## src/rtl/ring_counter_gen_if.sv

```systemverilog
// Control/status bundle for ring_counter_gen.
// The master side drives step/load/mode controls; the slave side is the counter.
interface ring_counter_gen_if #(
  parameter int WIDTH = 4
);
  localparam int STEP_W = $clog2(2 * WIDTH);

  logic              en;
  logic              load;
  logic [WIDTH-1:0]  load_val;
  logic              mode;
  logic              dir;
  logic [WIDTH-1:0]  q;
  logic [STEP_W-1:0] step;
  logic              wrap;
  logic              err;

  modport master (
    output en, load, load_val, mode, dir,
    input  q, step, wrap, err
  );

  modport slave (
    input  en, load, load_val, mode, dir,
    output q, step, wrap, err
  );
endinterface

```

## src/rtl/ring_counter_gen.sv

```systemverilog
// Parametrised ring / Johnson counter with run-time mode and direction,
// clock enable, parallel load and a period tracker that pulses wrap.
// Optional feature macro: RING_COUNTER_SELF_CORRECT_EN - when defined, a
// non-one-hot state in ring mode is replaced by RESET_PATTERN on the next
// enabled shift and err pulses for one cycle; when undefined err is 0.
module ring_counter_gen #(
  parameter int               WIDTH         = 4,
  parameter logic [WIDTH-1:0] RESET_PATTERN = {{(WIDTH-1){1'b0}}, 1'b1}
) (
  input logic             clk,
  input logic             reset,
  ring_counter_gen_if.slave bus
);
  localparam int             STEP_W    = $clog2(2 * WIDTH);
  localparam logic [STEP_W-1:0] LAST_RING = STEP_W'(WIDTH - 1);
  localparam logic [STEP_W-1:0] LAST_JOHN = STEP_W'(2 * WIDTH - 1);

  logic [WIDTH-1:0]  q_reg,    q_next;
  logic [STEP_W-1:0] step_reg, step_next;
  logic              wrap_reg, wrap_next;
  logic              mode_q_reg;

  logic [WIDTH-1:0]  shifted;
  logic              fb_left;
  logic              fb_right;
  logic              mode_change;
  logic [STEP_W-1:0] last_step;

  // Next shift value; the incoming mode is used so a mode switch applies on its own edge
  always_comb begin
    fb_left  = bus.mode ? ~q_reg[WIDTH-1] : q_reg[WIDTH-1];
    fb_right = bus.mode ? ~q_reg[0]       : q_reg[0];
    shifted  = bus.dir ? {fb_right, q_reg[WIDTH-1:1]}
                       : {q_reg[WIDTH-2:0], fb_left};
  end

`ifdef RING_COUNTER_SELF_CORRECT_EN
  logic err_reg, err_next;
  logic q_onehot;

  // Exactly one bit set: non-zero and clearing the lowest set bit leaves zero
  always_comb begin
    q_onehot = (q_reg != '0) && ((q_reg & (q_reg - WIDTH'(1))) == '0);
  end
`endif

  // Next-state: load beats shift; step restarts on load, mode change or period end
  always_comb begin
    q_next      = q_reg;
    step_next   = step_reg;
    wrap_next   = 1'b0;
    mode_change = (bus.mode != mode_q_reg);
    last_step   = bus.mode ? LAST_JOHN : LAST_RING;
`ifdef RING_COUNTER_SELF_CORRECT_EN
    err_next    = 1'b0;
`endif
    if (bus.load) begin
      q_next    = bus.load_val;
      step_next = '0;
    end else if (bus.en) begin
      q_next = shifted;
      if (mode_change) begin
        step_next = '0;
      end else if (step_reg == last_step) begin
        step_next = '0;
        wrap_next = 1'b1;
      end else begin
        step_next = step_reg + STEP_W'(1);
      end
`ifdef RING_COUNTER_SELF_CORRECT_EN
      // Ring mode only: an illegal pattern is replaced rather than rotated
      if (!bus.mode && !q_onehot) begin
        q_next    = RESET_PATTERN;
        step_next = '0;
        wrap_next = 1'b0;
        err_next  = 1'b1;
      end
`endif
    end else if (mode_change) begin
      step_next = '0;
    end
  end

  // State register with synchronous reset
  always_ff @(posedge clk) begin
    if (reset) begin
      q_reg      <= RESET_PATTERN;
      step_reg   <= '0;
      wrap_reg   <= 1'b0;
      mode_q_reg <= bus.mode;
    end else begin
      q_reg      <= q_next;
      step_reg   <= step_next;
      wrap_reg   <= wrap_next;
      mode_q_reg <= bus.mode;
    end
  end

`ifdef RING_COUNTER_SELF_CORRECT_EN
  // Correction pulse register
  always_ff @(posedge clk) begin
    if (reset) err_reg <= 1'b0;
    else       err_reg <= err_next;
  end
  assign bus.err = err_reg;
`else
  assign bus.err = 1'b0;
`endif

  assign bus.q    = q_reg;
  assign bus.step = step_reg;
  assign bus.wrap = wrap_reg;
endmodule

```

## src/flat_wrapper.sv

```systemverilog
// flat-port wrapper written by rule: the top's interface ports become plain ports
module ring_counter_gen_flat 
#(
  parameter int               WIDTH         = 4,
  parameter logic [WIDTH-1:0] RESET_PATTERN = {{(WIDTH-1){1'b0}}, 1'b1}
)
  (clk, reset, bus_en, bus_load, bus_load_val, bus_mode, bus_dir, bus_q, bus_step, bus_wrap, bus_err);
  ring_counter_gen_if #(.WIDTH(WIDTH)) bus_i ();
  input logic clk;
  input logic reset;
  input wire logic [$bits(bus_i.en)-1:0] bus_en;
  input wire logic [$bits(bus_i.load)-1:0] bus_load;
  input wire logic [$bits(bus_i.load_val)-1:0] bus_load_val;
  input wire logic [$bits(bus_i.mode)-1:0] bus_mode;
  input wire logic [$bits(bus_i.dir)-1:0] bus_dir;
  output wire logic [$bits(bus_i.q)-1:0] bus_q;
  output wire logic [$bits(bus_i.step)-1:0] bus_step;
  output wire logic [$bits(bus_i.wrap)-1:0] bus_wrap;
  output wire logic [$bits(bus_i.err)-1:0] bus_err;
  assign bus_i.en = bus_en;
  assign bus_i.load = bus_load;
  assign bus_i.load_val = bus_load_val;
  assign bus_i.mode = bus_mode;
  assign bus_i.dir = bus_dir;
  assign bus_q = bus_i.q;
  assign bus_step = bus_i.step;
  assign bus_wrap = bus_i.wrap;
  assign bus_err = bus_i.err;
  ring_counter_gen #(.WIDTH(WIDTH), .RESET_PATTERN(RESET_PATTERN)) u_core (.clk(clk), .reset(reset), .bus(bus_i));
endmodule
```

## config.mk

```make
export PLATFORM = ihp-sg13g2
export DESIGN_NAME = ring_counter_gen_flat
export DESIGN_NICKNAME = d
export VERILOG_FILES = /design/src/rtl/ring_counter_gen_if.sv /design/src/rtl/ring_counter_gen.sv /design/src/flat_wrapper.sv
export SDC_FILE = /design/constraint.sdc
export NUM_CORES = 1
export LEC_CHECK = 0
export ABC_AREA = 0
export CORE_AREA = 20 20 83 86
export DETAILED_ROUTE_END_ITERATION = 6
export DIE_AREA = 0 0 103 106
export DONT_BUFFER_PORTS = 1
export PLACE_DENSITY_LB_ADDON = 0.25
export SETUP_SLACK_MARGIN = 0.5
export SLEW_MARGIN = 20
export SYNTH_ARGS = -nofsm -noshare
export SYNTH_HDL_FRONTEND = slang
export SYNTH_SLANG_ARGS = --single-unit
export TNS_END_PERCENT = 30
```

## constraint.sdc

```tcl
create_clock -name clk -period 0.8 [get_ports clk]
set_input_delay 0 -clock clk [delete_from_list [all_inputs] [get_ports clk]]
set_output_delay 0 -clock clk [all_outputs]
set_load 0.005 [all_outputs]
```

After elaboration in Yosys (flattened, before gate mapping):

Index checks and enable logic that the tools add are counted.

* add/subtract/negate cells: 1
* reductions and logical operators: 4
* bitwise logic cells: 3
* multiplexer cells: 11
* eq/ne operators: 2

Operators with widths (count)
* two-way mux 3 bit: 5
* two-way mux 4 bit: 3
* nonzero test 2 bit: 2
* OR reduction 4 bit: 1
* adder 3 x 1 -> 3 bit (second input constant): 1
* == test 3 bit: 1
* two-way mux 1 bit: 3
* NOT 1 bit: 3
* OR reduction 2 bit: 1
* inequality test 1 bit: 1

* output and inout port bits: 9
* bits of input ports: 10
* bits in registers: 9
* word-level logic and storage cells: 25

Longest topological paths before layout:

Gate-level depths: netlist of run 1.

* depth after elaboration: 5
* depth in mapped cells: 4
* depth with buffers taken out: 3

Worst setup path before layout of run 1:

OpenSTA, ideal clock, no wires.

* path type: reg2reg
* from: register u_core.step_reg[0] (netlist: u_core.bus.step[0])
* to: register u_core.step_reg[2] (netlist: u_core.bus.step[2])
* stages on the path, launching flop included: 4
* data required time: 0.677 ns
* library setup time: 0.123 ns
* buffers on the path: 0
* data arrival time: 0.533 ns
* slack: 0.143 ns
* cell sequence: dfrbpq_1 nand3_1 mux2_1 nor2b_1

* longest elaborated chain between the ends: 4
* elaborated cells on any way between the ends: 5
* those cells by class: 1 x add/sub; 1 x eq/ne; 3 x mux

RTL lines
* start: declaration: RTL line ring_counter_gen.sv:19 `logic [STEP_W-1:0] step_reg, step_next;`
* start signal: assignment: RTL line ring_counter_gen.sv:93 `step_reg <= step_next;`
* adder 3 x 1 -> 3 bit or == test 3 bit (tied branches): RTL line ring_counter_gen.sv:68, ring_counter_gen.sv:64
* two-way mux 3 bit (*): RTL line ring_counter_gen.sv:64 `end else if (step_reg == last_step) begin`
* two-way mux 3 bit (*): RTL line ring_counter_gen.sv:62 `if (mode_change) begin`
* two-way mux 3 bit (*): RTL line ring_counter_gen.sv:60 `end else if (bus.en) begin`

Mark *: on every way between the ends. The rest lies on a longest branch, timed or not.
A chain may end at the register's enable or synchronous reset.

Final worst setup path of run 1:

* from: register u_core.step_reg[1] (netlist: u_core.bus.step[1])
* to: register u_core.wrap_reg (netlist: u_core.bus.wrap)

* longest elaborated chain between the ends: 2

RTL lines
* == test 3 bit: RTL line ring_counter_gen.sv:64
* two-way mux 1 bit: RTL line ring_counter_gen.sv:64
* end signal: assignment: RTL line ring_counter_gen.sv:94 `wrap_reg <= wrap_next;`
* end: declaration: RTL line ring_counter_gen.sv:20 `logic wrap_reg, wrap_next;`

Every way passes these cells.

==> results of run 1 <==
==> layout make-up <==
| cell class | instances | area [um2] | share of cell area |
|---|---|---|---|
| sequential | 9 | 454 | 0.446 |
| multi-input combinational | 40 | 432 | 0.424 |
| tie | 10 | 72.6 | 0.0713 |
| clock buffer | 3 | 27.2 | 0.0267 |
| timing repair buffer | 2 | 16.3 | 0.0160 |
| inverter | 2 | 10.9 | 0.0107 |
| clock inverter | 1 | 5.44 | 0.00535 |
==> kinds of logic (layout without fill, tap and decap cells) <==
family / count (synthesis) / after routing / synth area share
AO/OA/AOI/OAI: 7 / 7 / 0.0696
buffers and inverters: 5 / 8 / 0.0696
other: 2 / 10 / 0.0155
XOR/XNOR: 4 / 4 / 0.0619
multiplexers: 3 / 3 / 0.0580
flip-flops: 9 / 9 / 0.470
AND/OR/NAND/NOR: 26 / 26 / 0.255
==> placed cells by master (no fill, tap or decap), drive strengths merged <==
cell type  instances
a21oi              1
a22oi              1
and2               1
and3               1
buf                5
dfrbpq             9
inv                3
mux2               3
nand2              1
nand2b             3
nand3              3
nand3b             2
nor2               7
nor2b              2
nor3               2
nor4               4
o21ai              5
tiehi              9
tielo              1
xnor2              1
xor2               3
==> metrics by stage <==
step	util	cell area, um2	worst slack (ns)
floorplan	-	1000	0.153
global placement	0.251	947	0.124
detailed placement	0.251	947	0.115
CTS	0.266	1010	0.111
global route	0.270	1020	0.0677
finish	0.270	1020	0.111
==> routing by layer <==
metal	track usage	share of wire	vias up
Metal5	0	0	-
Metal1	-	-	209
Metal4	0	0.0026	0
Metal2	0.0690	0.53	178
Metal3	0.0428	0.46	2
==> path summary, 6_finish.rpt <==
| path | startpoint | endpoint | slack [ns] | cells past startpoint |
|---|---|---|---|---|
| setup / recovery | u_core.bus.step[1] | u_core.bus.wrap | 0.11 | 3 |
| hold / removal | bus_mode | u_core.mode_q_reg | -0.14 | 0 |
| setup reg to reg | u_core.bus.step[1] | u_core.bus.wrap | 0.11 | 3 |
| hold reg to reg | u_core.bus.step[1] | u_core.bus.step[1] | 0.36 | 2 |
==> power groups by stage <==
stage / Combinational, mW / Clock, mW / Sequential [mW]
global placement: 0.0531 / 0 / 0.651
floorplan: 0.0636 / 0 / 0.644
detailed placement: 0.0530 / 0 / 0.651
finish: 0.0563 / 0.183 / 0.643
global route: 0.0651 / 0.205 / 0.645
CTS: 0.0539 / 0.192 / 0.644
==> worst max-delay path, cell delays in order (launching register included) <==
cell	delay (ns)
dfrbpq_2	0.22
nand3_1	0.11
buf_1	0.10
nor4_2	0.13
==> timing repair <==
| action | 4_1_cts | 5_1_grt |
|---|---|---|
| setup endpoints to repair | 16 | 16 |
| setup buffers | 1 | 1 |
| pin swaps | 6 | 2 |
| endpoints found under the hold margin | 7 | 7 |
| gates resized for setup | 5 | 1 |
| cloned | 0 | 0 |
==> reports/metrics.yaml, run 1 <==
run_status:
  run_status: "finished, violations left"
  violations: "negative hold slack"
layout:
  fin_nets: 78
  area_growth_pct: 8.51
  num_antenna_cells: 0
  largest_reg_flops: 4
  drive_gt1_frac: 0.194
  final_cells: 67
  fill_cells: 272
clock_tree:
  cts_tree: "done"
  clockRootBuffer: "buf_2"
  h-tree-depth: 1
  insertion_delay_ns: 0.16
  cts_buffer_depth: 2
  cts_sinks: 9
  clk_pin_slew_ns: 0.06
  numCtsBuffers: 3
timing:
  rsz0062_at_grt: "yes"
  max_freq_mhz: 1450
  setup_viol: 0
  worst_pin_slew_ns: 0.158
  hold_violations: 7
  tns_ns: 0
  hold_ws_ns: -0.138
  post-route-min-period_ns: 0.689
  maxSlewViolCount: 0
  relSlewSlack: 0.937
  fanout_violations: 0
  period_share: 0.862
  finalClockSkew_ns: 0.0000612
critical_path:
  criticalPathCategory: "reg2reg"
  crit_path_max_fanout: 3
  arrival_ns: 0.71
  crit_path_end_kind: "flop"
  worstPathRequired_ns: 0.82
  start_kind: "flop"
global_routing:
  antenna_found_initial: 0
  track_usage: 0.0270
  grt_max_degree: 11
  grt_pass1_wl_um: 2930
  grt_pass1_vias: 410
  grt-ovfl-total: 0
synthesis:
  yosysTopAreaCellShare: 0.470
  seq_area_frac_synth: 0.470
  syn_area_per_cell_um2: 16.8
  netlist_top_cells_count: "dfrbpq_1 (9), nor2_1 (7), o21ai_1 (5)"
  ys_warn_count: 1
  ys_top_cells_by_area: "dfrbpq_1 (47%), mux2_1 (5.8%), nor2_1 (5.4%)"
  synth_area_um2: 938
  yosysMostFrequentCell: "dfrbpq_1"
  ys_types: 22
  synth_top_cell_by_area: "dfrbpq_1"
  synthCells: 56
  synth_seq_cells: 9
  ys.flop_type: "dfrbpq_1"
route:
  wl_metal2_um: 1010
  wl_metal4_um: 5
  drtIter0Drc: 19
  vias_per_cell: 5.81
  route.detailed.drc: 0
  drt-pass1-iter-count: 2
  wl_metal3_um: 876
  dr_total_vias: 389
  wl_per_cell_um: 28.2
  final_antenna_net_count: 0
  drt_wl_total_um: 1890
power_and_ir_drop:
  power_frac_seq: 0.729
  comb_power_share: 0.064
  power_mw: 0.882
  vdd_drop_max_uv: 4830
  p_leak_nw: 173
  power_switching_mw: 0.145
  switching_share: 0.165
  power_density_nw_per_um2: 866
  clkPwrFrac: 0.207
  intPower_mw: 0.737
die:
  fp-row-count: 16
  pin_count: 19
  initial_utilization: 0.249
  die_width_um: 103
  dieArea_um2: 10900
  fp.dieH_um: 106
  core_um2: 3770
  tap-cell-count: 0
place:
  portBuffers: 0
  place_congestion: 0.468
  dp.cells: 61
job:
  drv_cap: 0
min_path:
  hold_class: "in2reg"
No activity file was read; power rests on OpenSTA's default activity.
==> inputs of run 2 (changes only) <==
--- a/config.mk
+++ b/config.mk
@@ -6,10 +6,11 @@
 export NUM_CORES = 1
 export LEC_CHECK = 0
 export ABC_AREA = 0
-export CORE_AREA = 20 20 83 86
+export CORE_AREA = 18 18 81 84
 export DETAILED_ROUTE_END_ITERATION = 6
-export DIE_AREA = 0 0 103 106
+export DIE_AREA = 0 0 99 102
 export DONT_BUFFER_PORTS = 1
+export GPL_ROUTABILITY_DRIVEN = 0
 export PLACE_DENSITY_LB_ADDON = 0.25
 export SETUP_SLACK_MARGIN = 0.5
 export SLEW_MARGIN = 20
==> constraint.sdc (replaced) <==
create_clock -name clk -period 0.9 [get_ports clk]
set_input_delay 0 -clock clk [delete_from_list [all_inputs] [get_ports clk]]
set_output_delay 0 -clock clk [all_outputs]
set_load 0.005 [all_outputs]
==> run 2 against run 1 <==
  * The run still ends with negative hold slack unresolved
  * Critical path type unchanged
  * Clock skew is 0.0054 ns higher
  * Largest cell class unchanged
  * Critical endpoint is now u_core.bus.step[2]
  * Combinational power is 8.2% lower
  * Setup slack better by 0.10 ns
==> reports/metrics.yaml, run 2 (synthesis gave the netlist of run 1 again) <==
run_status:
  run_status: "finished, violations left"
  violations: "negative hold slack"
power_and_ir_drop:
  p_leak_nw: 189  # +9.2%
  power_mw: 0.783  # -11%
  power_density_nw_per_um2: 766  # -12%
  vdd_drop_max_uv: 1790  # -63%
timing:
  setup_viol: 0  # unchanged
  max_freq_mhz: 1450  # +0.24%
  tns_ns: 0  # unchanged
  relSlewSlack: 0.928  # -0.00935
  rsz0062_at_grt: "yes"
  post-route-min-period_ns: 0.688  # -0.00162 ns
  hold_violations: 6  # -1
  maxSlewViolCount: 0  # unchanged
  period_share: 0.764  # -0.0976
  finalClockSkew_ns: 0.00547  # +0.00541 ns
  worst_pin_slew_ns: 0.182  # +0.0235 ns
  fanout_violations: 0  # unchanged
  hold_ws_ns: -0.101  # +0.0368 ns
  timing.final.ws_setup_ns: 0.212  # +0.102 ns
clock_tree:
  numCtsBuffers: 3  # unchanged
  hold_buffers: 1
  h-tree-depth: 1  # unchanged
  clockRootBuffer: "buf_2"
  cts_sinks: 9  # unchanged
  cts_buffer_depth: 2  # unchanged
  insertion_delay_ns: 0.16  # about the same
  cts_tree: "done"
  clk_pin_slew_ns: 0.05  # about the same
critical_path:
  worstPathRequired_ns: 0.93  # +0.11 ns
  cp_slowest_cell: "dfrbpq_2"
  start_kind: "flop"
  cp_slowest_stage_delay_ns: 0.21  # about the same
  arrival_ns: 0.72  # about the same
  crit_path_max_fanout: 3  # unchanged
  crit_chain: "nand3_1 -> mux2_1 -> nor2b_1"
  crit_path_end_kind: "flop"
  criticalPathCategory: "reg2reg"
global_routing:
  antenna_found_initial: 0  # unchanged
  grt_max_degree: 11  # unchanged
  grt-ovfl-total: 0  # unchanged
  track_usage: 0.0266  # -0.000377
  grt_pass1_wl_um: 2800  # -4.4%
  grt_pass1_vias: 427  # +4.1%
layout:
  regArea_um2: 454  # unchanged
  layout_common_cells: "tiehi (9), nor2_1 (7), dfrbpq_2 (7)"
  fin_area_um2: 1020  # +0.36%
  drive_gt1_frac: 0.164  # -0.0299
  layout_commonest_cell: "tiehi"
  largest_reg_flops: 4  # unchanged
  area_growth_pct: 8.90
  multiInputGateArea_um2: 428  # -0.84%
  fin_nets: 78  # unchanged
  num_antenna_cells: 0  # unchanged
  fill_cells: 281  # +3.3%
place:
  hpwlAfterDp_um: 1370
  portBuffers: 0  # unchanged
  place_ws_ns: 0.191  # +0.0764 ns
  placed_area_um2: 947  # unchanged
route:
  drtIter0Drc: 36  # +17
  vias_per_cell: 5.70  # -1.8%
  dr_total_vias: 382  # -1.8%
  wl_metal3_um: 891  # +1.7%
  wl_metal4_um: 0  # -100%
  drt-pass1-iter-count: 2  # unchanged
  route.detailed.drc: 0  # unchanged
  wl_metal2_um: 864  # -14%
  drt_wl_total_um: 1760  # -7.0%
  final_antenna_net_count: 0  # unchanged
  wl_per_cell_um: 26.2  # -7.0%
min_path:
  hold_class: "in2reg"
job:
  drv_cap: 0  # unchanged
die:
  pin_count: 19  # unchanged
  core_um2: 4010  # +6.2%
  initial_utilization: 0.234  # -0.0146
  fp-row-count: 17  # +1
  fp.dieH_um: 102  # -3.8%
  die_width_um: 99  # -3.9%
  dieArea_um2: 10100  # -7.5%
  tap-cell-count: 0  # unchanged
[run 2: changes by cell type in the layout (fill, tap and decap cells not counted), sizes merged]
| cell | delta |
|---|---|
| buf | -1 |
| dlygate4sd3 | +1 |
[run 2: layer usage]
| layer | GRT usage | vias to the layer above | share of wire |
|---|---|---|---|
| Metal4 | 0 | 0 | 0 |
| Metal3 | 0.0505 | 0 | 0.51 |
| Metal2 | 0.0559 | 174 | 0.49 |
| Metal1 | - | 208 | - |
| Metal5 | 0 | - | 0 |
[run 2: worst max-delay path: cells and delay by family (launching register included)]
family	cells	cell delay (ns)
flops	1	0.21
mux	1	0.16
simple gates	2	0.20
[run 2: final cells by class]
| class | instances | share of cell area |
|---|---|---|
| clock inverter | 1 | 0.00533 |
| inverter | 2 | 0.0107 |
| multi-input combinational | 40 | 0.419 |
| sequential | 9 | 0.444 |
| tie | 10 | 0.0710 |
| clock buffer | 3 | 0.0266 |
| timing repair buffer | 2 | 0.0231 |
[run 2: final timing paths]
| kind | startpoint | to | slack, ns | cells after the start |
|---|---|---|---|---|
| max | u_core.bus.step[1] | u_core.bus.step[2] | 0.21 | 3 |
| min | bus_load | u_core.bus.wrap | -0.10 | 1 |
| max reg2reg | u_core.bus.step[1] | u_core.bus.step[2] | 0.21 | 3 |
| min reg2reg | u_core.bus.step[0] | u_core.bus.step[0] | 0.35 | 2 |
[run 2: timing repair]
item                                    4_1_cts  5_1_grt
setup buffers                                 1        0
endpoints found under the hold margin         7        6
endpoints found under the setup margin       12       14
gates resized for setup                       4        1
cloned                                        0        0
pin swaps                                     3        4
[run 2: per-stage QoR]
step,std cells,util
floorplan,64,-
global placement,61,0.236
detailed placement,61,0.236
CTS,67,0.254
global route,67,0.255
finish,67,0.255
[run 2: report_power, final]
part	switching [mW]	internal, mW
Clock	0.0887	0.0696
Combinational	0.0232	0.0285
Sequential	0.0141	0.558
Total	0.126	0.656
